### config.mk
export PLATFORM = ihp-sg13g2
export DESIGN_NAME = pdm_duty_monitor
export DESIGN_NICKNAME = d
export VERILOG_FILES = /design/src/rtl/pdm_duty_monitor.sv
export SDC_FILE = /design/constraint.sdc
export NUM_CORES = 1
export LEC_CHECK = 0
export ABC_AREA = 1
export BUFFER_PORTS_ARGS = -buffer_cell sg13g2_buf_1
export CAP_MARGIN = 20
export CORE_MARGIN = 20
export CORE_UTILIZATION = 30
export DETAILED_ROUTE_END_ITERATION = 10
export SLEW_MARGIN = 0
export SYNTH_ARGS = -nofsm -noshare
export SYNTH_HDL_FRONTEND = slang
export SYNTH_SLANG_ARGS = --single-unit
### constraint.sdc
create_clock -name clk -period 3.4 [get_ports clk]
set_clock_uncertainty 0.2 [all_clocks]
set_input_delay 0.68 -clock clk [delete_from_list [all_inputs] [get_ports clk]]
set_output_delay 0.68 -clock clk [all_outputs]
set_load 0.02 [all_outputs]
### src/rtl/pdm_duty_monitor.sv
// Multi-channel PDM duty/period monitor.
// Counts PDM ones per channel over a fixed window of enabled samples, classifies
// each window's duty against a hysteresis band, and reports the distance in
// windows between consecutive rising crossings of that band.
//
// Level FSM (one per channel, stepped once per window on the duty_vld cycle)
//   state   | meaning
//   ST_INIT | no window seen since reset; first duty picks LOW or HIGH, never a crossing
//   ST_LOW  | last classified level low; duty > HYST_HI is a rising crossing
//   ST_HIGH | last classified level high; duty < HYST_LO drops back to LOW
module pdm_duty_monitor #(
  parameter int NUM_CH  = 2,
  parameter int WIN_LEN = 170,
  parameter int CNT_W   = 14,
  parameter int HYST_HI = 106,
  parameter int HYST_LO = 64,
  parameter int PER_W   = 24
) (
  input  logic                      clk,
  input  logic                      rst_n,
  input  logic                      i_en,
  input  logic [NUM_CH-1:0]         i_pdm,
  output logic [NUM_CH*CNT_W-1:0]   o_duty,
  output logic                      o_duty_vld,
  output logic [NUM_CH*PER_W-1:0]   o_period,
  output logic [NUM_CH-1:0]         o_period_vld,
  output logic [NUM_CH-1:0]         o_per_ovf
);

  localparam int WCNT_W = (WIN_LEN > 2) ? $clog2(WIN_LEN) : 1;
  localparam logic [WCNT_W-1:0] WCNT_LAST = WCNT_W'(WIN_LEN - 1);
  localparam logic [PER_W-1:0]  PCNT_MAX  = '1;
  localparam logic [CNT_W-1:0]  THR_HI    = CNT_W'(HYST_HI);
  localparam logic [CNT_W-1:0]  THR_LO    = CNT_W'(HYST_LO);

  typedef enum logic [1:0] {
    ST_INIT = 2'd0,
    ST_LOW  = 2'd1,
    ST_HIGH = 2'd2
  } lvl_t;

  logic [WCNT_W-1:0] r_wcnt;
  logic              r_duty_vld;
  logic              w_win_end;

  assign w_win_end = i_en && (r_wcnt == WCNT_LAST);

  // Shared window sample counter; frozen while i_en is low.
  always_ff @(posedge clk) begin
    if (!rst_n) begin
      r_wcnt <= '0;
    end else if (i_en) begin
      r_wcnt <= w_win_end ? '0 : r_wcnt + WCNT_W'(1);
    end
  end

  // Duty-valid pulse follows the enabled cycle that closed the window.
  always_ff @(posedge clk) begin
    if (!rst_n) begin
      r_duty_vld <= 1'b0;
    end else begin
      r_duty_vld <= w_win_end;
    end
  end

  assign o_duty_vld = r_duty_vld;

  for (genvar g = 0; g < NUM_CH; g++) begin : g_ch
    logic [CNT_W-1:0] r_acc;
    logic [CNT_W-1:0] r_duty;
    logic [CNT_W-1:0] w_acc_nxt;
    lvl_t             r_state;
    lvl_t             w_state_nxt;
    logic             w_rise;
    logic             r_armed;
    logic [PER_W-1:0] r_pcnt;
    logic [PER_W-1:0] r_period;
    logic             r_pvld;
    logic             r_ovf;
    logic             w_pcnt_sat;
    logic [PER_W-1:0] w_pcnt_inc;

    // The closing sample is folded in so the latched duty covers all WIN_LEN samples.
    assign w_acc_nxt = r_acc + CNT_W'(i_pdm[g]);

    // Ones accumulator and latched duty of the last completed window.
    always_ff @(posedge clk) begin
      if (!rst_n) begin
        r_acc  <= '0;
        r_duty <= '0;
      end else if (i_en) begin
        if (w_win_end) begin
          r_duty <= w_acc_nxt;
          r_acc  <= '0;
        end else begin
          r_acc  <= w_acc_nxt;
        end
      end
    end

    // Level FSM state register.
    always_ff @(posedge clk) begin
      if (!rst_n) begin
        r_state <= ST_INIT;
      end else begin
        r_state <= w_state_nxt;
      end
    end

    // Level FSM next state and rising-crossing detect, stepped only on new duty.
    always_comb begin
      w_state_nxt = r_state;
      w_rise      = 1'b0;
      if (r_duty_vld) begin
        case (r_state)
          ST_INIT: w_state_nxt = (r_duty > THR_HI) ? ST_HIGH : ST_LOW;
          ST_LOW: begin
            if (r_duty > THR_HI) begin
              w_state_nxt = ST_HIGH;
              w_rise      = 1'b1;
            end
          end
          ST_HIGH: begin
            if (r_duty < THR_LO) begin
              w_state_nxt = ST_LOW;
            end
          end
          default: w_state_nxt = ST_INIT;
        endcase
      end
    end

    assign w_pcnt_sat = (r_pcnt == PCNT_MAX);
    assign w_pcnt_inc = w_pcnt_sat ? r_pcnt : r_pcnt + PER_W'(1);

    // Window-count period measurement; the first crossing only arms it.
    always_ff @(posedge clk) begin
      if (!rst_n) begin
        r_armed  <= 1'b0;
        r_pcnt   <= '0;
        r_period <= '0;
        r_pvld   <= 1'b0;
        r_ovf    <= 1'b0;
      end else begin
        r_pvld <= 1'b0;
        if (r_duty_vld) begin
          if (w_rise) begin
            if (r_armed) begin
              r_period <= w_pcnt_inc;
              r_ovf    <= w_pcnt_sat;
              r_pvld   <= 1'b1;
            end
            r_armed <= 1'b1;
            r_pcnt  <= '0;
          end else begin
            r_pcnt  <= w_pcnt_inc;
          end
        end
      end
    end

    assign o_duty[g*CNT_W +: CNT_W]     = r_duty;
    assign o_period[g*PER_W +: PER_W]   = r_period;
    assign o_period_vld[g]              = r_pvld;
    assign o_per_ovf[g]                 = r_ovf;
  end

endmodule

### ihp-sg13g2_excerpts/config.mk
# Some lines of ihp-sg13g2/config.mk
# A value set with ?= is a default, which the design's own settings replace.
export DONT_USE_CELLS += \
sg13g2_lgcp_1 \
sg13g2_sighold \
sg13g2_slgcp_1 \
sg13g2_dfrbp_2
export MIN_ROUTING_LAYER    ?= Metal2
export MAX_ROUTING_LAYER    ?= Metal5
### ihp-sg13g2_excerpts/tech.lef
# Some lines of ihp-sg13g2/lef/sg13g2_tech.lef
LAYER Metal1
  TYPE ROUTING ;
  DIRECTION HORIZONTAL ;
  PITCH 0.42 ;
  WIDTH 0.16 ;
END Metal1
LAYER Metal2
  TYPE ROUTING ;
  DIRECTION VERTICAL ;
  PITCH 0.48 ;
  WIDTH 0.20 ;
END Metal2
LAYER Metal3
  TYPE ROUTING ;
  DIRECTION HORIZONTAL ;
  PITCH 0.42 ;
  WIDTH 0.20 ;
END Metal3
LAYER Metal4
  TYPE ROUTING ;
  DIRECTION VERTICAL ;
  PITCH 0.48 ;
  WIDTH 0.20 ;
END Metal4
LAYER Metal5
  TYPE ROUTING ;
  DIRECTION HORIZONTAL ;
  PITCH 0.42 ;
  WIDTH 0.20 ;
END Metal5
# Some lines of ihp-sg13g2/lef/sg13g2_stdcell.lef
SITE CoreSite
  CLASS CORE ;
  SIZE 0.48 BY 3.78 ;
END CoreSite
### ihp-sg13g2_excerpts/setRC.tcl
# Some lines of ihp-sg13g2/setRC.tcl
# Resistance in kohm and capacitance in pF, per um of wire. Final timing uses extracted values instead.
set_layer_rc -layer Metal2 -resistance 2.53519E-03 -capacitance 1.69121E-04
set_layer_rc -layer Metal3 -resistance 1.54329E-03 -capacitance 1.82832E-04
set_layer_rc -layer Metal4 -resistance 6.31424E-04 -capacitance 1.66454E-04
set_layer_rc -layer Metal5 -resistance 6.84051E-04 -capacitance 8.57431E-05
set_wire_rc -signal -resistance 2.07259E-03 -capacitance 1.73072E-04
set_wire_rc -clock -resistance 2.48603E-03 -capacitance 1.44812E-04
### ihp-sg13g2_excerpts/cells.lib
/* Parts of the Liberty data used for synthesis and timing (excerpt, values as in the source). It
   holds, for a selection of cell families, the type with the most instances after synthesis (run
   1). It also covers part of the worst setup path after layout (run 1). Delay tables are given for
   some arcs of that path. The other tables are samples, cut to their first index points. Everything
   else is left out. */
/* ihp-sg13g2/lib/sg13g2_stdcell_typ_1p20V_25C.lib */
library (sg13g2_stdcell_typ_1p20V_25C) {
  delay_model : table_lookup;
  capacitive_load_unit (1,pf);
  leakage_power_unit : "1pW";
  time_unit : "1ns";
  voltage_unit : "1V";
  nom_temperature : 25;
  nom_voltage : 1.2;
  operating_conditions (sg13g2_stdcell_typ_1p20V_25C) {
    process : 1;
    temperature : 25;
    voltage : 1.2;
  }
  lu_table_template (TIMING_DELAY_7x7ds1) {
    variable_1 : input_net_transition;
    variable_2 : total_output_net_capacitance;
  }
  power_lut_template (passive_POWER_7x1ds1) {
    variable_1 : input_transition_time;
  }
  cell (sg13g2_dfrbpq_1) {
    area : 48.9888;
    cell_leakage_power : 510.516;
    pin (Q) {
      direction : "output";
      function : "IQ";
      max_capacitance : 0.3;
      timing () {
        related_pin : "CLK";
        timing_sense : non_unate;
        timing_type : rising_edge;
        cell_rise (TIMING_DELAY_7x7ds1) {
          index_1 ("0.0186, 0.0966, 0.174, 0.3294, 0.6408, 1.263, 2.5074");
          index_2 ("0.001, 0.0234, 0.039, 0.0648, 0.108, 0.18, 0.3");
          values ( \
            "0.156312, 0.221556, 0.264872, 0.336742, 0.456284, 0.655461, 0.98727", \
            "0.193883, 0.259702, 0.303134, 0.374646, 0.494267, 0.693571, 1.02603", \
            "0.219552, 0.28525, 0.328671, 0.400172, 0.519756, 0.718981, 1.05283", \
            "0.258003, 0.323679, 0.367198, 0.438686, 0.558207, 0.75734, 1.0894", \
            "0.313349, 0.378983, 0.422406, 0.494019, 0.613563, 0.812697, 1.14462", \
            "0.389671, 0.455303, 0.498808, 0.570266, 0.689911, 0.889149, 1.22102", \
            "0.492522, 0.55849, 0.601935, 0.673454, 0.793027, 0.992345, 1.32417" \
          );
        }
      }
    }
    pin (CLK) {
      direction : "input";
      capacitance : 0.00276968;
      rise_capacitance : 0.00296935;
      fall_capacitance : 0.00253673;
      internal_power () {
        rise_power (passive_POWER_7x1ds1) {
          index_1 ("0.0186, 0.0966, 0.174");
          values ( \
            "0.0110468, 0.0106605, 0.0106869" \
          );
        }
      }
    }
    pin (D) {
      direction : "input";
      capacitance : 0.00141962;
      rise_capacitance : 0.00140953;
      fall_capacitance : 0.00142972;
    }
    pin (RESET_B) {
      direction : "input";
      capacitance : 0.00508666;
      rise_capacitance : 0.00509659;
      fall_capacitance : 0.00507838;
    }
    ff (IQ,IQN) {
      clear : "RESET_B'";
      clocked_on : "CLK";
      next_state : "D";
    }
  }
  cell (sg13g2_inv_1) {
    area : 5.4432;
    cell_leakage_power : 63.0032;
    pin (Y) {
      direction : "output";
      function : "!(A)";
      max_capacitance : 0.3;
    }
    pin (A) {
      direction : "input";
      capacitance : 0.00286745;
      rise_capacitance : 0.0029192;
      fall_capacitance : 0.00281571;
    }
  }
  cell (sg13g2_nand2_1) {
    area : 7.2576;
    cell_leakage_power : 81.2456;
    pin (Y) {
      direction : "output";
      function : "!(A*B)";
      max_capacitance : 0.3;
    }
    pin (A) {
      direction : "input";
      capacitance : 0.00288593;
      rise_capacitance : 0.00292764;
      fall_capacitance : 0.00284422;
    }
    pin (B) {
      direction : "input";
      capacitance : 0.00297812;
      rise_capacitance : 0.00309603;
      fall_capacitance : 0.0028602;
    }
  }
  cell (sg13g2_nand4_1) {
    area : 10.8864;
    pin (Y) {
      direction : "output";
      function : "!(A*B*C*D)";
      max_capacitance : 0.3;
      timing () {
        related_pin : "A";
        timing_sense : negative_unate;
        timing_type : combinational;
        cell_fall (TIMING_DELAY_7x7ds1) {
          index_1 ("0.0186, 0.0966, 0.174, 0.3294, 0.6408, 1.263, 2.5074");
          index_2 ("0.001, 0.0234, 0.039, 0.0648, 0.108, 0.18, 0.3");
          values ( \
            "0.0571422, 0.23621, 0.358715, 0.560983, 0.899797, 1.46363, 2.40448", \
            "0.0832838, 0.269501, 0.392465, 0.595222, 0.934148, 1.49842, 2.43911", \
            "0.101703, 0.302745, 0.426483, 0.629321, 0.968394, 1.53301, 2.47339", \
            "0.128065, 0.362824, 0.492718, 0.69756, 1.03638, 1.60097, 2.54196", \
            "0.166688, 0.458366, 0.607765, 0.829731, 1.17673, 1.74079, 2.68016", \
            "0.222943, 0.598115, 0.783269, 1.04512, 1.43144, 2.02012, 2.9652", \
            "0.306275, 0.798252, 1.03454, 1.36326, 1.83016, 2.50546, 3.51282" \
          );
        }
      }
    }
    pin (A) {
      direction : "input";
      capacitance : 0.00287103;
      rise_capacitance : 0.00290247;
      fall_capacitance : 0.00283958;
    }
    pin (B) {
      direction : "input";
      capacitance : 0.00301034;
      rise_capacitance : 0.00310698;
      fall_capacitance : 0.00291369;
    }
    pin (C) {
      direction : "input";
      capacitance : 0.00302907;
      rise_capacitance : 0.00313842;
      fall_capacitance : 0.00291972;
    }
    pin (D) {
      direction : "input";
      capacitance : 0.00299934;
      rise_capacitance : 0.00312127;
      fall_capacitance : 0.00287742;
    }
  }
}
# Word level (Yosys, flattened, before mapping)
# Cells that the tools add are included.
[word_totals] regBits=171 out_inout_bits=81
[classes] mux=23 order_cmp=4 reduce_logical=12 n_addsub=5 eq_ne=11
[ops] operator="24-bit 2-to-1 mux" count=4
[ops] operator="24-bit by 1-bit adder with 24-bit output (second input constant)" count=2
[ops] operator="24-bit == test (second input constant)" count=2
[ops] operator="14-bit by 1-bit adder with 14-bit output" count=2
[ops] operator="14-bit by 7-bit greater-than comparator with 1-bit output (second input constant)" count=2
[ops] operator="14-bit by 7-bit less-than comparator with 1-bit output (second input constant)" count=2
[ops] operator="14-bit 2-to-1 mux" count=2
[ops] operator="3-bit AND reduction" count=6
[ops] operator="2-bit 2-to-1 mux" count=6
[ops] operator="2-bit one-hot mux with 3 select lines" count=2
[ops] operator="8-bit by 1-bit adder with 8-bit output (second input constant)" count=1
[ops] operator="8-bit == test (second input constant)" count=1
[ops] operator="1-bit 2-to-1 mux" count=8
[ops] operator="8-bit 2-to-1 mux" count=1
[ops] operator="2-bit inequality test (second input constant)" count=4
[ops] operator="2-bit AND reduction" count=3
[ops] operator="2-bit by 1-bit == test with 1-bit output (second input constant)" count=2
[ops] operator="2-bit == test (second input constant)" count=2
[ops] operator="2-bit logical NOT" count=2
[ops] operator="1-bit logical AND" count=1

# Longest topological paths before layout
# Gate-level depths: netlist (run 1).
[logic_depth] ltp_word=5 mapped_depth=16

# Least setup slack after synthesis (run 1)
# No wires, ideal clock.
[synth_path] kind="input to register" start="in i_pdm[0]" end="reg g_ch[0].r_acc[13]" path_buffers=0 setup_time_ns=0.124 setup_slack_ns=1.050 t_required_ns=3.076 arrival_ns=2.027 cell_stages=16 path_cell_list="nand2_1 nor2b_1 nand2_1 nor2b_1 nand2_1 nor2b_1 nand2_1 nor2b_1 nand2_1 nor2b_1 nand2_1 nor2b_1 nand2_1 xnor2_1 a22oi_1 nor2_1"
[synth_between] elab_chain_len=2
[synth_lines] item="start: declaration" line_no="22" rtl="input logic [NUM_CH-1:0] i_pdm,"
[synth_lines] item="14-bit by 1-bit adder with 14-bit output" line_no="84" rtl="assign w_acc_nxt = r_acc + CNT_W'(i_pdm[g]);"
[synth_lines] item="14-bit 2-to-1 mux" line_no="92" rtl="if (w_win_end) begin"
[synth_lines] item="end signal: assignment" line_no="96" rtl="r_acc <= w_acc_nxt;"
[synth_lines] item="end: declaration" line_no="69" rtl="logic [CNT_W-1:0] r_acc;"
# Every way passes these cells.
# A chain may end at the register's enable or synchronous reset.

# Final worst setup path (run 1)
[layout_path] start="reg g_ch[0].r_pcnt[0]" end="reg g_ch[0].r_pcnt[1]"
[layout_between] elab_chain_len=3 word_cells_on_any_way=4
[layout_lines] item="start: declaration" line_no="76" rtl="logic [PER_W-1:0] r_pcnt;"
[layout_lines] item="start signal: assignment" line_no="156" rtl="r_pcnt <= w_pcnt_inc;"
[layout_lines] item="24-bit by 1-bit adder with 24-bit output / 24-bit == test (equally long branches)" line_no="134, 133"
[layout_lines] item="24-bit 2-to-1 mux (*)" line_no="134" rtl="assign w_pcnt_inc = w_pcnt_sat ? r_pcnt : r_pcnt + PER_W'(1);"
[layout_lines] item="24-bit 2-to-1 mux (*)" line_no="147" rtl="if (w_rise) begin"
# Mark *: on every way between the ends. The rest lies on a longest branch, timed or not.

# The excerpt's cells in the synthesized netlist (run 1)
[synth_cell_usage] cell="dfrbpq_1" count=171 area_um2=8377.1
[synth_cell_usage] cell="nand2_1" count=154 area_um2=1117.7
[synth_cell_usage] cell="inv_1" count=116 area_um2=631.4
[synth_cell_usage] cell="nand4_1" count=8 area_um2=87.1
[synth_cell_usage] cell="other types (24)" count=514 area_um2=5032.5
[synth_cell_usage] cell="total" count=963 area_um2=15245.7

# Worst setup path after layout (run 1), arc by arc
# Loads are pin plus wire capacitance. Wire resistance can move a delay away from a plain table lookup.
[layout_path_start] kind="register to register" launch_clock_arrival_ns=0.3697
[layout_arcs] cell="dfrbpq_1" pins="CLK->Q" edge_in_out="rise->rise" input_wire_delay_ns=0.0000 input_slew_ns=0.0294 output_load_pF=0.0335 arc_delay_ns=0.2545
[layout_arcs] cell="nand2_2" pins="A->Y" edge_in_out="rise->fall" input_wire_delay_ns=0.0005 input_slew_ns=0.1410 output_load_pF=0.0111 arc_delay_ns=0.0851
[layout_arcs] cell="nor3_2" pins="C->Y" edge_in_out="fall->rise" input_wire_delay_ns=0.0001 input_slew_ns=0.0626 output_load_pF=0.0198 arc_delay_ns=0.1459
[layout_arcs] cell="nand4_1" pins="A->Y" edge_in_out="rise->fall" input_wire_delay_ns=0.0003 input_slew_ns=0.1571 output_load_pF=0.0162 arc_delay_ns=0.2319
[layout_arcs] cell="nor3_2" pins="C->Y" edge_in_out="fall->rise" input_wire_delay_ns=0.0002 input_slew_ns=0.2173 output_load_pF=0.0187 arc_delay_ns=0.1823
[layout_arcs] cell="nand3_1" pins="A->Y" edge_in_out="rise->fall" input_wire_delay_ns=0.0002 input_slew_ns=0.1695 output_load_pF=0.0197 arc_delay_ns=0.2226
[layout_arcs] cell="nor3_2" pins="C->Y" edge_in_out="fall->rise" input_wire_delay_ns=0.0001 input_slew_ns=0.1994 output_load_pF=0.0244 arc_delay_ns=0.2078
[layout_arcs] cell="nand3_1" pins="A->Y" edge_in_out="rise->fall" input_wire_delay_ns=0.0002 input_slew_ns=0.2000 output_load_pF=0.0240 arc_delay_ns=0.2660
[layout_arcs] cell="nor3_2" pins="C->Y" edge_in_out="fall->rise" input_wire_delay_ns=0.0002 input_slew_ns=0.2310 output_load_pF=0.0260 arc_delay_ns=0.2243
[layout_arcs] cell="nand2_2" pins="A->Y" edge_in_out="rise->fall" input_wire_delay_ns=0.0002 input_slew_ns=0.2143 output_load_pF=0.0611 arc_delay_ns=0.2541
[layout_arcs] cell="buf_1" pins="A->X" edge_in_out="fall->fall" input_wire_delay_ns=0.0006 input_slew_ns=0.2125 output_load_pF=0.0354 arc_delay_ns=0.1977
[layout_arcs] cell="nand2b_1" pins="B->Y" edge_in_out="fall->rise" input_wire_delay_ns=0.0008 input_slew_ns=0.1164 output_load_pF=0.0081 arc_delay_ns=0.0835
[layout_arcs] cell="a22oi_1" pins="B2->Y" edge_in_out="rise->fall" input_wire_delay_ns=0.0001 input_slew_ns=0.0626 output_load_pF=0.0035 arc_delay_ns=0.0605
[layout_arcs] cell="nor2_1" pins="B->Y" edge_in_out="fall->rise" input_wire_delay_ns=0.0000 input_slew_ns=0.0814 output_load_pF=0.0034 arc_delay_ns=0.0688
[layout_path_end] arrival_ns=2.8582 t_required_ns=3.4464 setup_slack_ns=0.5882

==> results of run 1 <==
-- per-stage QoR --
stage / hold WS, ps / power, W / util [%] / cells / area (um^2)
6_report: 96.7 / 0.00489 / 37.8 / 1288 / 18600
5_1_grt: 113 / 0.00503 / 37.8 / 1288 / 18600
4_1_cts: 101 / 0.00493 / 37.8 / 1288 / 18600
3_5_place_dp: 92.4 / 0.00282 / 34.6 / 1228 / 17100
3_3_place_gp: 84.2 / 0.00282 / 34.6 / 1228 / 17100
2_1_floorplan: 70.1 / 0.00280 / - / 1133 / 16500
-- worst max-delay path, cell delays in order (launching register included) --
cell and delay, ps:
sg13g2_dfrbpq_1 250, sg13g2_nand2_2 90, sg13g2_nor3_2 150, sg13g2_nand4_1 230, sg13g2_nor3_2 180, sg13g2_nand3_1 220
sg13g2_nor3_2 210, sg13g2_nand3_1 270, sg13g2_nor3_2 220, sg13g2_nand2_2 250, sg13g2_buf_1 200, sg13g2_nand2b_1 80
sg13g2_a22oi_1 60, sg13g2_nor2_1 70
-- per-layer routing --
metal / GRT usage, % / up-vias
Metal4: 0.00616 / 0
Metal2: 13.1 / 2956
Metal3: 8.39 / 66
Metal1: - / 3735
Metal5: 0 / -
-- how the worst max path moves through the flow --
stage / from / end / slack [ps] / cells after the start
after floorplan: i_pdm[0] / g_ch[0].r_acc[13] / 1050 / 16
after global placement: g_ch[0].r_pcnt[0] / g_ch[0].r_pcnt[1] / 730 / 13
after detailed placement: g_ch[0].r_pcnt[0] / g_ch[0].r_pcnt[1] / 600 / 13
after CTS: g_ch[0].r_pcnt[0] / g_ch[0].r_pcnt[1] / 590 / 13
after global routing: g_ch[0].r_pcnt[0] / g_ch[0].r_pcnt[1] / 250 / 13
final: g_ch[0].r_pcnt[0] / g_ch[0].r_pcnt[1] / 590 / 13
-- logic make-up after synthesis --
group | Yosys count
XOR/XNOR | 54
other | 1
AND/OR/NAND/NOR | 343
buffers and inverters | 174
flip-flops | 171
AO/OA/AOI/OAI | 220
-- power by group through the flow --
stage	logic, W	clock network [W]	registers (W)
2_1_floorplan	0.0000473	0	0.00275
3_3_place_gp	0.0000648	0	0.00276
3_5_place_dp	0.0000650	0	0.00276
4_1_cts	0.0000651	0.00213	0.00273
5_1_grt	0.0000788	0.00222	0.00273
6_report	0.0000671	0.00209	0.00273
-- cell usage after synthesis, types with 2 or more instances --
master | number | area share, %
sg13g2_inv_1 | 116 | 4.1
sg13g2_xor2_1 | 26 | 2.5
sg13g2_nand4_1 | 8 | 0.57
sg13g2_nand2b_1 | 21 | 1.2
sg13g2_nor4_1 | 3 | 0.21
sg13g2_a22oi_1 | 66 | 4.7
sg13g2_nor3_1 | 10 | 0.60
sg13g2_and2_1 | 2 | 0.12
sg13g2_xnor2_1 | 28 | 2.7
sg13g2_o21ai_1 | 81 | 4.8
sg13g2_dfrbpq_1 | 171 | 55
sg13g2_a21oi_1 | 72 | 4.3
sg13g2_buf_1 | 47 | 2.2
sg13g2_nand2_2 | 2 | 0.14
sg13g2_nor2_1 | 81 | 3.9
sg13g2_buf_8 | 5 | 0.77
sg13g2_buf_2 | 3 | 0.18
sg13g2_nor3_2 | 7 | 0.75
sg13g2_nand3_1 | 25 | 1.5
sg13g2_nor2b_1 | 21 | 1.2
sg13g2_nand2_1 | 154 | 7.3
sg13g2_nand2b_2 | 7 | 0.67
sg13g2_nor2_2 | 2 | 0.14
-- flip-flops by register name (all words and copies together), names as in the netlist --
register and cells:
g_ch.r_acc 28, g_ch.r_armed 2, g_ch.r_duty 28, g_ch.r_ovf 2, g_ch.r_pcnt 48, g_ch.r_period 48, g_ch.r_pvld 2, g_ch.r_state 4
o_duty_vld 1, r_wcnt 8
-- cell type report --
| class | count | area [um^2] |
|---|---|---|
| flip-flops and latches | 171 | 8380 |
| multi-input cells | 617 | 5710 |
| clock buffers | 49 | 1500 |
| tie cells | 171 | 1240 |
| inverters | 118 | 657 |
| fillers | 3148 | 30700 |
| clock inverters | 11 | 59.9 |
| repair buffers | 151 | 1100 |
-- layout by cell type (no fill, tap or decap), drive strengths merged --
cell type    n
nand2      156
buf        200
tiehi      171
inv        129
dfrbpq     171
nand3       25
nand2b      28
nor3        17
nor2        83
a21oi       72
and2         2
nor2b       21
nor4         3
a221oi       1
o21ai       81
xor2        26
xnor2       28
a22oi       66
nand4        8
==> results_tabular.tex, run 1 <==
\begin{tabular}{lr}
\hline
Metric & Value \\
\hline
\multicolumn{2}{l}{\textbf{Global routing}} \\
\quad Overflow after GRT & 0 \\
\quad Wire length of the first global-routing pass & 44,300 um \\
\quad Number of global-route vias before repair & 7,054 \\
\quad Overall Global Routing Usage & 5.27\% \\
\quad Initial antenna violation count & 0 \\
\quad Pin count of the biggest net entering global routing & 17 \\
\multicolumn{2}{l}{\textbf{Floorplan}} \\
\quad Starting utilization of the core area & 30.9\% \\
\quad IO Pins & 86 \\
\quad Width of the die & 265 um \\
\quad Overall die height & 265 um \\
\quad Tapcell count & 0 \\
\quad Core Area & 49,400 um\^{}2 \\
\quad Area of the die & 70,500 um\^{}2 \\
\quad Standard-cell rows & 58 \\
\multicolumn{2}{l}{\textbf{Place}} \\
\quad Number of buffers added on ports & 85 \\
\quad RD Place Congestion & 0.490 \\
\quad Half-perimeter wire length after placement & 21,000 um \\
\quad Post-place setup slack & 605 ps \\
\multicolumn{2}{l}{\textbf{Timing}} \\
\quad Period utilisation layout & 82.7\% \\
\quad Number of hold violations in the final report & 0 \\
\quad Max-slew violation total from the final report & 0 \\
\quad Transition time at the pin with the least slew margin & 397 ps \\
\quad Max-Slew Margin vs Limit & 84.2\% \\
\quad RSZ-0062 raised after global routing & no \\
\quad Number of max-fanout violations in the final report & 1 \\
\quad Setup violators final & 0 \\
\quad Top achievable clock speed & 0.356 GHz \\
\quad Post-route setup slack & just under 600 ps \\
\quad Final TNS setup & 0 ps \\
\quad Shortest clock period the worst path allows after layout & 2810 ps \\
\multicolumn{2}{l}{\textbf{CTS}} \\
\quad Clock-pin slew on the worst setup and hold paths & roughly 30 ps \\
\quad Post-cts sizing count & 0 \\
\quad Clock tree from TritonCTS & done \\
\quad TritonCTS Buffers & a little under 50 \\
\quad H-Tree Depth & 5 \\
\quad CTS hold repair buffers & 0 \\
\quad Clock root buffer & sg13g2\_buf\_8 \\
\quad Insertion delay of the later-clocked pin in the worst-skew pair & $\sim$370 ps \\
\quad Total clock sinks & roughly 170 \\
\quad Number of setup buffers added after CTS & 0 \\
\quad Number of buffers between clock root and the deepest sink & 3 \\
\multicolumn{2}{l}{\textbf{Worst setup path}} \\
\quad Arrival time reported for the critical path endpoint & 2860 ps \\
\quad Crit Path Category & reg -> reg \\
\quad RR Startpoint & g\_ch[0].r\_pcnt[0] \\
\quad FF-to-FF End & g\_ch[0].r\_pcnt[1] \\
\quad Required time worst endpoint & approximately 3500 ps \\
\quad Register-to-register path setup slack & 590 ps \\
\quad CP endpoint kind & register \\
\quad Worst Setup Start Kind & register \\
\quad Crit-path max FO & 7 \\
\quad Number of cells traversed by the worst register-to-register path & 13 \\
\multicolumn{2}{l}{\textbf{Hold path}} \\
\quad WHS Path Cells & 2 \\
\quad Sink of the worst hold path & g\_ch[0].r\_period[16] \\
\quad Worst hold start & g\_ch[0].r\_period[16] \\
\quad Class of the tightest hold or removal check & reg -> reg \\
\multicolumn{2}{l}{\textbf{Route}} \\
\quad Routed Metal4 length & 249 um \\
\quad Count of antenna-violating nets left after detailed routing & 0 \\
\quad Iter 0 DRT Violations & 249 \\
\quad Post-DR wirelength/cell & 21.4 um \\
\quad Detailed-route via count & 6,757 \\
\quad Top routing layer in use & Metal4 \\
\quad Vias per inst & 5.25 \\
\quad DRC violations left & 0 \\
\quad Wire length on Metal2 & 15,200 um \\
\quad Initial DRT Pass Iterations & 4 \\
\quad DR WL Metal3 & 12,200 um \\
\quad Wirelength, routed & 27,600 um \\
\multicolumn{2}{l}{\textbf{Power and ir drop}} \\
\quad Clock network power share & 42.8\% \\
\quad Switching power total & 0.000742 W \\
\quad Relative contribution of sequential cells to total power & 55.9\% \\
\quad Portion of total power attributed to combinational logic & under 10\% \\
\quad Internal power & slightly above 0.004 W \\
\quad Switching part of the total power & between 10\% and 20\% \\
\quad Power density cells & 262 nW/um\^{}2 \\
\quad Maximum resistive drop on vdd & 0.00360 V \\
\quad Leakage power of the design & roughly 2000 nW \\
\multicolumn{2}{l}{\textbf{Cells and area}} \\
\quad Share of cells above drive strength 1 & under 10\% \\
\quad Inserted Diodes & 0 \\
\quad Synthesis-to-layout area growth & 22.3\% \\
\quad Number of nets in the layout & 1,284 \\
\multicolumn{2}{l}{\textbf{Status}} \\
\quad Violated checks & fanout limit \\
\quad Result of the run & finished, violations left \\
\multicolumn{2}{l}{\textbf{Yosys}} \\
\quad Cell area after synthesis & between 15,000 and 20,000 um\^{}2 \\
\quad Mean instance size in the synthesized netlist & approximately 16 um\^{}2 \\
\quad Cell count after synthesis & 963 \\
\quad Fraction of synthesized cell area in xor and xnor cells & 5.14\% \\
\quad Yosys warnings & 1 \\
\quad Synthesis-stage register bit count & around 170 \\
\quad Most used flip-flop cell after synthesis & sg13g2\_dfrbpq\_1 \\
\quad Main combinational cell family by area after synthesis & simple AND/OR/NAND/NOR gates \\
\quad Fraction of synthesized area in multiplexers & 0\% \\
\quad Share of synthesized cell area in and, or, nand and nor gates & a little under a fifth \\
\quad Compound-cell area share of the yosys netlist & 13.9\% \\
\quad Number of distinct standard cells referenced by the synthesized netlist & 28 \\
\quad Share of the yosys chip area belonging to registers & 54.9\% \\
\multicolumn{2}{l}{\textbf{Job}} \\
\quad Number of maximum-capacitance constraint violations & 0 \\
\hline
\end{tabular}
(Power assumes the default switching activity.)
==> run 2, diff against run 1 <==
- clock period: 3.4 -> 2.29 ns (I/O delays scaled with it)
==> results_tabular.tex, run 2 (synthesis gave the netlist of run 1 again) <==
\begin{tabular}{lr}
\hline
Metric & Value \\
\hline
\multicolumn{2}{l}{\textbf{Worst setup path}} \\
\quad Required time worst endpoint & 2330 ps (-1120 ps) \\
\quad Kind of cell with the highest combined delay on the critical path & simple AND/OR/NAND/NOR gates \\
\quad Crit Path Category & reg -> reg \\
\quad Levels on crit path & 15 (+2) \\
\quad FF-to-FF End & g\_ch[0].r\_pcnt[17] \\
\quad RR Startpoint & g\_ch[0].r\_pcnt[0] \\
\quad Sequence of cells on the critical path & nand2\_2 > nor3\_2 > nand4\_1 > buf\_2 > nor3\_2 > nand3\_1 > nor3\_2 > nand3\_1 > nor3\_2 > nand2\_2 > buf\_1 > buf\_1 > nand2\_1 > nand2\_1 > a21oi\_1 \\
\quad Most prevalent standard cell on the critical path & sg13g2\_nor3\_2 \\
\quad Worst path buffer plus inverter count & 3 (+2) \\
\quad Largest stage delay on the critical path & 250 ps (-20 ps) \\
\quad Number of cells traversed by the worst register-to-register path & 15 (+2) \\
\quad Register-to-register path setup slack & 190 ps (-400 ps) \\
\quad CP endpoint kind & register \\
\quad Crit-path max FO & 6 (-1) \\
\quad Endpoint of the worst setup timing path & g\_ch[0].r\_pcnt[17] \\
\quad Critical Path Start & g\_ch[0].r\_pcnt[0] \\
\quad Arrival time reported for the critical path endpoint & 2140 ps (-720 ps) \\
\quad Worst Setup Start Kind & register \\
\quad Slowest cell on crit path & sg13g2\_dfrbpq\_1 \\
\multicolumn{2}{l}{\textbf{Power and ir drop}} \\
\quad Power density cells & 382 nW/um\^{}2 (+46\%) \\
\quad Maximum resistive drop on vdd & 0.00541 V (+50\%) \\
\quad Leakage power of the design & 1970 nW (-1.1\%) \\
\quad Relative contribution of sequential cells to total power & 56.0\% (about the same) \\
\quad Switching power total & 0.00108 W (+46\%) \\
\quad Switching part of the total power & 14.9\% (-0.23 points) \\
\quad Internal power & 0.00616 W (+49\%) \\
\quad Clock network power share & 42.6\% (-0.2 points) \\
\quad Portion of total power attributed to combinational logic & 1.4\% (about the same) \\
\multicolumn{2}{l}{\textbf{Floorplan}} \\
\quad IO Pins & 86 (unchanged) \\
\quad Starting utilization of the core area & 30.9\% (unchanged) \\
\quad Standard-cell rows & 58 (unchanged) \\
\quad Width of the die & 265 um (unchanged) \\
\quad Area of the die & 70,500 um\^{}2 (unchanged) \\
\quad Tapcell count & 0 (unchanged) \\
\quad Overall die height & 265 um (unchanged) \\
\quad Core Area & 49,400 um\^{}2 (unchanged) \\
\multicolumn{2}{l}{\textbf{Global routing}} \\
\quad Number of global-route vias before repair & 7,184 (+1.8\%) \\
\quad Overflow after GRT & 0 (unchanged) \\
\quad Overall Global Routing Usage & 5.24\% (-0.030 points) \\
\quad Initial antenna violation count & 0 (unchanged) \\
\quad Wire length of the first global-routing pass & 44,300 um (+0.13\%) \\
\quad Pin count of the biggest net entering global routing & 17 (unchanged) \\
\multicolumn{2}{l}{\textbf{Hold path}} \\
\quad Class of the tightest hold or removal check & reg -> reg \\
\multicolumn{2}{l}{\textbf{Route}} \\
\quad Vias per inst & 5.14 (-2.0\%) \\
\quad Wire length on Metal2 & 15,000 um (-1.1\%) \\
\quad Count of antenna-violating nets left after detailed routing & 0 (unchanged) \\
\quad Detailed-route via count & 6,813 (+0.83\%) \\
\quad DR WL Metal3 & 12,200 um (-0.31\%) \\
\quad Routed Metal4 length & 288 um (+16\%) \\
\quad Wirelength, routed & 27,500 um (-0.60\%) \\
\quad DRC violations left & 0 (unchanged) \\
\quad Post-DR wirelength/cell & 20.7 um (-3.4\%) \\
\quad Top routing layer in use & Metal4 \\
\quad Iter 0 DRT Violations & 262 (+5.2\%) \\
\quad Initial DRT Pass Iterations & 4 (unchanged) \\
\multicolumn{2}{l}{\textbf{Place}} \\
\quad Instance area after placement & 17,400 um\^{}2 (+1.6\%) \\
\quad Number of placed instances, taps included & 1,259 (+2.5\%) \\
\quad RD Place Congestion & 0.489 (-0.22\%) \\
\quad Half-perimeter wire length after placement & 21,100 um (+0.33\%) \\
\quad Post-place setup slack & -54.7 ps (-659 ps) \\
\quad Number of buffers added on ports & 85 (unchanged) \\
\multicolumn{2}{l}{\textbf{CTS}} \\
\quad CTS hold repair buffers & 0 (unchanged) \\
\quad H-Tree Depth & 5 (unchanged) \\
\quad Clock-pin slew on the worst setup and hold paths & 30 ps (about the same) \\
\quad Clock tree from TritonCTS & done \\
\quad TritonCTS Buffers & 49 (unchanged) \\
\quad Number of buffers between clock root and the deepest sink & 3 (unchanged) \\
\quad Insertion delay of the later-clocked pin in the worst-skew pair & 370 ps (about the same) \\
\quad Total clock sinks & 171 (unchanged) \\
\quad Clock root buffer & sg13g2\_buf\_8 \\
\multicolumn{2}{l}{\textbf{Timing}} \\
\quad Shortest clock period the worst path allows after layout & 2100 ps (-711 ps) \\
\quad Number of max-fanout violations in the final report & 1 (unchanged) \\
\quad Post-route setup slack & 189 ps (-399 ps) \\
\quad Number of hold violations in the final report & 0 (unchanged) \\
\quad Top achievable clock speed & 0.476 GHz (+34\%) \\
\quad Transition time at the pin with the least slew margin & 365 ps (-31.4 ps) \\
\quad Max-Slew Margin vs Limit & 85.4\% (+1.3 points) \\
\quad Period utilisation layout & 91.8\% (+9.1 points) \\
\quad Final TNS setup & 0 ps (unchanged) \\
\quad Max-slew violation total from the final report & 0 (unchanged) \\
\quad Setup violators final & 0 (unchanged) \\
\multicolumn{2}{l}{\textbf{Cells and area}} \\
\quad Final design area excluding fillers & 19,000 um\^{}2 (+1.8\%) \\
\quad Share of cells above drive strength 1 & 6.19\% (+0.83 points) \\
\quad Filler-free cell count of the finished design & 1,325 (+2.9\%) \\
\quad End-of-flow core utilization & 38.4\% (+0.67 points) \\
\quad Inserted Diodes & 0 (unchanged) \\
\quad Largest regs & g\_ch.r\_pcnt x48, g\_ch.r\_period x48 \\
\quad Final-layout fill cell count & 3,173 (+0.79\%) \\
\quad Top library cells by usage in the layout, fill and taps aside & sg13g2\_buf\_1, sg13g2\_dfrbpq\_1, sg13g2\_tiehi \\
\quad Most frequent standard cell in the layout excluding fill and tap cells & sg13g2\_buf\_1 \\
\quad Synthesis-to-layout area growth & 24.4\% \\
\quad Number of nets in the layout & 1,321 (+2.9\%) \\
\multicolumn{2}{l}{\textbf{Status}} \\
\quad Result of the run & finished, violations left \\
\quad Violated checks & fanout limit \\
\multicolumn{2}{l}{\textbf{Job}} \\
\quad Number of maximum-capacitance constraint violations & 0 (unchanged) \\
\hline
\end{tabular}
==> run 2: cell count changes in the layout (fill, tap and decap cells not counted) <==
cell            change
sg13g2_buf_4        +1
sg13g2_nor2b_2      +1
sg13g2_buf_8        +2
sg13g2_buf_1       +25
sg13g2_buf_2        +9
sg13g2_nor2b_1      -1
==> run 2: what timing repair did <==
item	4_1_cts	5_1_grt
setup endpoints to repair	0	31
setup buffers	0	6
resized for setup	0	3
==> run 2: worst min-delay path, cell delays in order (launching register included) <==
cell             delay, ps
sg13g2_dfrbpq_1        180
sg13g2_a21oi_1          40
sg13g2_nor3_1           40
==> run 2: final cells by class <==
class	count	area, um^2	area share [%]
tie cells	171	1240	6.54
clock inverters	11	59.9	0.316
clock buffers	49	1500	7.93
inverters	118	657	3.46
multi-input cells	617	5710	30.1
repair buffers	188	1420	7.49
flip-flops and latches	171	8380	44.2
==> run 2: metal layers <==
metal	up-vias	track usage [%]
Metal1	3821	-
Metal2	2941	12.7
Metal3	51	8.63
Metal4	0	0
Metal5	-	0
==> run 2: how the worst min path moves through the flow <==
stage,startpoint,to,slack [ps],depth (start not counted)
floorplan,r_wcnt[2],r_wcnt[2],70,2
global placement,r_wcnt[2],r_wcnt[2],90,2
detailed placement,r_wcnt[2],r_wcnt[2],90,2
CTS,r_wcnt[2],r_wcnt[2],90,2
global route,r_wcnt[2],r_wcnt[2],100,2
finish,r_wcnt[2],r_wcnt[2],90,2
==> run 2: per-stage QoR <==
step           total power (W)  hold slack, ps
2_1_floorplan          0.00416            70.1
3_3_place_gp           0.00419            85.7
3_5_place_dp           0.00419            86.3
4_1_cts                0.00731            93.9
5_1_grt                0.00746             104
6_report               0.00724            92.0
==> run 2: power by group through the flow <==
stage	Combinational (W)	Clock (W)	Sequential, W
2_1_floorplan	0.0000702	0	0.00409
3_3_place_gp	0.0000980	0	0.00409
3_5_place_dp	0.0000979	0	0.00409
4_1_cts	0.0000980	0.00316	0.00405
5_1_grt	0.000118	0.00329	0.00405
6_report	0.000101	0.00308	0.00405
==> run 3, diff against run 2 <==
- PLACE_DENSITY: default -> 0.52
==> results_tabular.tex, run 3 (synthesis gave the netlist of run 1 again) <==
\begin{tabular}{lr}
\hline
Metric & Value \\
\hline
\multicolumn{2}{l}{\textbf{Worst setup path}} \\
\quad Worst path buffer plus inverter count & 3 (unchanged) \\
\quad Arrival time reported for the critical path endpoint & 2080 ps (-60 ps) \\
\quad Most prevalent standard cell on the critical path & sg13g2\_nor3\_2 \\
\quad Levels on crit path & 14 (-1) \\
\quad CP endpoint kind & register \\
\quad Required time worst endpoint & 2330 ps (about the same) \\
\quad Worst Setup Start Kind & register \\
\quad Endpoint of the worst setup timing path & g\_ch[0].r\_pcnt[1] \\
\quad Sequence of cells on the critical path & inv\_1 > nor3\_2 > nand4\_1 > buf\_2 > nor3\_2 > nand3\_1 > nor3\_2 > nand3\_1 > nor3\_2 > nand2\_2 > buf\_2 > nand2b\_1 > a22oi\_1 > nor2\_1 \\
\quad RR Startpoint & g\_ch[0].r\_pcnt[2] \\
\quad Crit Path Category & reg -> reg \\
\quad FF-to-FF End & g\_ch[0].r\_pcnt[1] \\
\quad Critical Path Start & g\_ch[0].r\_pcnt[2] \\
\quad Largest stage delay on the critical path & 210 ps (-40 ps) \\
\quad Slowest cell on crit path & sg13g2\_dfrbpq\_1 \\
\quad Crit-path max FO & 6 (unchanged) \\
\quad Register-to-register path setup slack & 250 ps (+60 ps) \\
\quad Number of cells traversed by the worst register-to-register path & 14 (-1) \\
\quad Kind of cell with the highest combined delay on the critical path & simple AND/OR/NAND/NOR gates \\
\multicolumn{2}{l}{\textbf{Cells and area}} \\
\quad Largest regs & g\_ch.r\_pcnt x48, g\_ch.r\_period x48 \\
\quad Most frequent standard cell in the layout excluding fill and tap cells & sg13g2\_buf\_1 \\
\quad Synthesis-to-layout area growth & 24.7\% \\
\quad Share of cells above drive strength 1 & 6.31\% (+0.12 points) \\
\quad Inserted Diodes & 0 (unchanged) \\
\quad Filler-free cell count of the finished design & 1,331 (+0.45\%) \\
\quad Number of nets in the layout & 1,327 (+0.45\%) \\
\quad Top library cells by usage in the layout, fill and taps aside & sg13g2\_buf\_1, sg13g2\_dfrbpq\_1, sg13g2\_tiehi \\
\multicolumn{2}{l}{\textbf{Floorplan}} \\
\quad Starting utilization of the core area & 30.9\% (unchanged) \\
\quad Width of the die & 265 um (unchanged) \\
\quad Tapcell count & 0 (unchanged) \\
\quad IO Pins & 86 (unchanged) \\
\quad Area of the die & 70,500 um\^{}2 (unchanged) \\
\quad Core Area & 49,400 um\^{}2 (unchanged) \\
\quad Standard-cell rows & 58 (unchanged) \\
\quad Overall die height & 265 um (unchanged) \\
\multicolumn{2}{l}{\textbf{Timing}} \\
\quad Top achievable clock speed & 0.491 GHz (+3.1\%) \\
\quad Number of hold violations in the final report & 0 (unchanged) \\
\quad Shortest clock period the worst path allows after layout & 2040 ps (-63.7 ps) \\
\quad Transition time at the pin with the least slew margin & 405 ps (+40.2 ps) \\
\quad Setup violators final & 0 (unchanged) \\
\quad Final-layout worst hold slack & 90.2 ps (-1.79 ps) \\
\quad Number of max-fanout violations in the final report & 1 (unchanged) \\
\quad Post-route setup slack & 252 ps (+63.7 ps) \\
\quad Max-Slew Margin vs Limit & 83.8\% (-1.6 points) \\
\quad Max-slew violation total from the final report & 0 (unchanged) \\
\quad Period utilisation layout & 89.0\% (-2.8 points) \\
\multicolumn{2}{l}{\textbf{Route}} \\
\quad Vias per inst & 5.10 (-0.89\%) \\
\quad Detailed-route via count & 6,783 (-0.44\%) \\
\quad DR WL Metal3 & 12,700 um (+4.4\%) \\
\quad Wirelength, routed & 28,300 um (+2.9\%) \\
\quad Top routing layer in use & Metal4 \\
\quad DRC violations left & 0 (unchanged) \\
\quad Wire length on Metal2 & 15,300 um (+2.0\%) \\
\quad Initial DRT Pass Iterations & 5 (+1) \\
\quad Post-DR wirelength/cell & 21.2 um (+2.4\%) \\
\quad Count of antenna-violating nets left after detailed routing & 0 (unchanged) \\
\quad Iter 0 DRT Violations & 220 (-16\%) \\
\quad Routed Metal4 length & 244 um (-15\%) \\
\multicolumn{2}{l}{\textbf{Power and ir drop}} \\
\quad Maximum resistive drop on vdd & 0.00427 V (-21\%) \\
\quad Power density cells & 382 nW/um\^{}2 (about the same) \\
\quad Leakage power of the design & 1970 nW (-0.38\%) \\
\multicolumn{2}{l}{\textbf{CTS}} \\
\quad H-Tree Depth & 5 (unchanged) \\
\quad Insertion delay of the later-clocked pin in the worst-skew pair & 370 ps (about the same) \\
\quad Total clock sinks & 171 (unchanged) \\
\quad Clock tree from TritonCTS & done \\
\quad Clock root buffer & sg13g2\_buf\_8 \\
\quad TritonCTS Buffers & 49 (unchanged) \\
\quad Number of buffers between clock root and the deepest sink & 3 (unchanged) \\
\quad Clock-pin slew on the worst setup and hold paths & 30 ps (about the same) \\
\quad Post-cts sizing count & 0 (unchanged) \\
\multicolumn{2}{l}{\textbf{Place}} \\
\quad Number of placed instances, taps included & 1,270 (+0.87\%) \\
\quad RD Place Congestion & 0.490 (+0.35\%) \\
\quad Half-perimeter wire length after placement & 21,600 um (+2.3\%) \\
\quad Number of buffers added on ports & 85 (unchanged) \\
\quad Post-place setup slack & 8.38 ps (+63.1 ps) \\
\multicolumn{2}{l}{\textbf{Status}} \\
\quad Violated checks & fanout limit \\
\quad Result of the run & finished, violations left \\
\multicolumn{2}{l}{\textbf{Global routing}} \\
\quad Number of global-route vias before repair & 7,230 (+0.64\%) \\
\quad Wire length of the first global-routing pass & 45,100 um (+1.8\%) \\
\quad Pin count of the biggest net entering global routing & 17 (unchanged) \\
\quad Overall Global Routing Usage & 5.42\% (+0.19 points) \\
\quad Overflow after GRT & 0 (unchanged) \\
\quad Initial antenna violation count & 0 (unchanged) \\
\multicolumn{2}{l}{\textbf{Hold path}} \\
\quad Class of the tightest hold or removal check & reg -> reg \\
\quad Worst hold start & r\_wcnt[2] \\
\multicolumn{2}{l}{\textbf{Job}} \\
\quad Number of maximum-capacitance constraint violations & 0 (unchanged) \\
\hline
\end{tabular}
## run 3: cell types whose count changed in the layout (fill, tap and decap cells not counted)
cell and change:
sg13g2_buf_1 +3, sg13g2_nor2b_2 -1, sg13g2_buf_4 +2, sg13g2_buf_8 -1, sg13g2_buf_2 +2, sg13g2_nor2b_1 +1
## run 3: layout make-up
cell class	instances	area, um^2
clock buffers	49	1500
clock inverters	11	59.9
fillers	3202	30300
inverters	118	657
multi-input cells	617	5710
flip-flops and latches	171	8380
tie cells	171	1240
repair buffers	194	1470
## run 3: how the worst min path moves through the flow
| stage | slack (ps) | to | cells after the start |
|---|---|---|---|
| 2_1_floorplan | 70 | r_wcnt[2] | 2 |
| 3_3_place_gp | 80 | r_wcnt[2] | 2 |
| 3_5_place_dp | 80 | r_wcnt[2] | 2 |
| 4_1_cts | 90 | r_wcnt[2] | 2 |
| 5_1_grt | 110 | r_wcnt[2] | 2 |
| 6_report | 90 | r_wcnt[2] | 2 |
## run 3: worst register-to-register path, stage delays in order (launching register included)
cell,delay (ps)
sg13g2_dfrbpq_1,210
sg13g2_inv_1,70
sg13g2_nor3_2,100
sg13g2_nand4_1,100
sg13g2_buf_2,120
sg13g2_nor3_2,80
sg13g2_nand3_1,150
sg13g2_nor3_2,110
sg13g2_nand3_1,140
sg13g2_nor3_2,130
sg13g2_nand2_2,130
sg13g2_buf_2,160
sg13g2_nand2b_1,80
sg13g2_a22oi_1,60
sg13g2_nor2_1,60
## run 3: timing repair
item                                    4_1_cts  5_1_grt
endpoints found under the setup margin        0        3
setup buffers                                 0        1
hold buffers                                  0        0
## run 3: layer usage
metal / global-route usage, % / vias up
Metal1: - / 3837
Metal2: 13.0 / 2896
Metal3: 9.10 / 50
Metal4: 0 / 0
Metal5: 0 / -
## run 3: stage by stage
stage | setup TNS, ps | area (um^2) | total power, W | utilization (%)
after floorplan | 0 | 16500 | 0.00416 | -
after global placement | -1.90 | 17400 | 0.00419 | 35.3
after detailed placement | 0 | 17400 | 0.00419 | 35.3
after CTS | 0 | 19000 | 0.00734 | 38.5
after global routing | -9.61 | 19000 | 0.00749 | 38.5
final | 0 | 19000 | 0.00726 | 38.5
## run 3: report_power, final
part	switching, W	total, W	internal (W)
clock network	0.00102	0.00311	0.00209
logic	0.0000822	0.0000991	0.0000169
registers	0.00000311	0.00405	0.00405
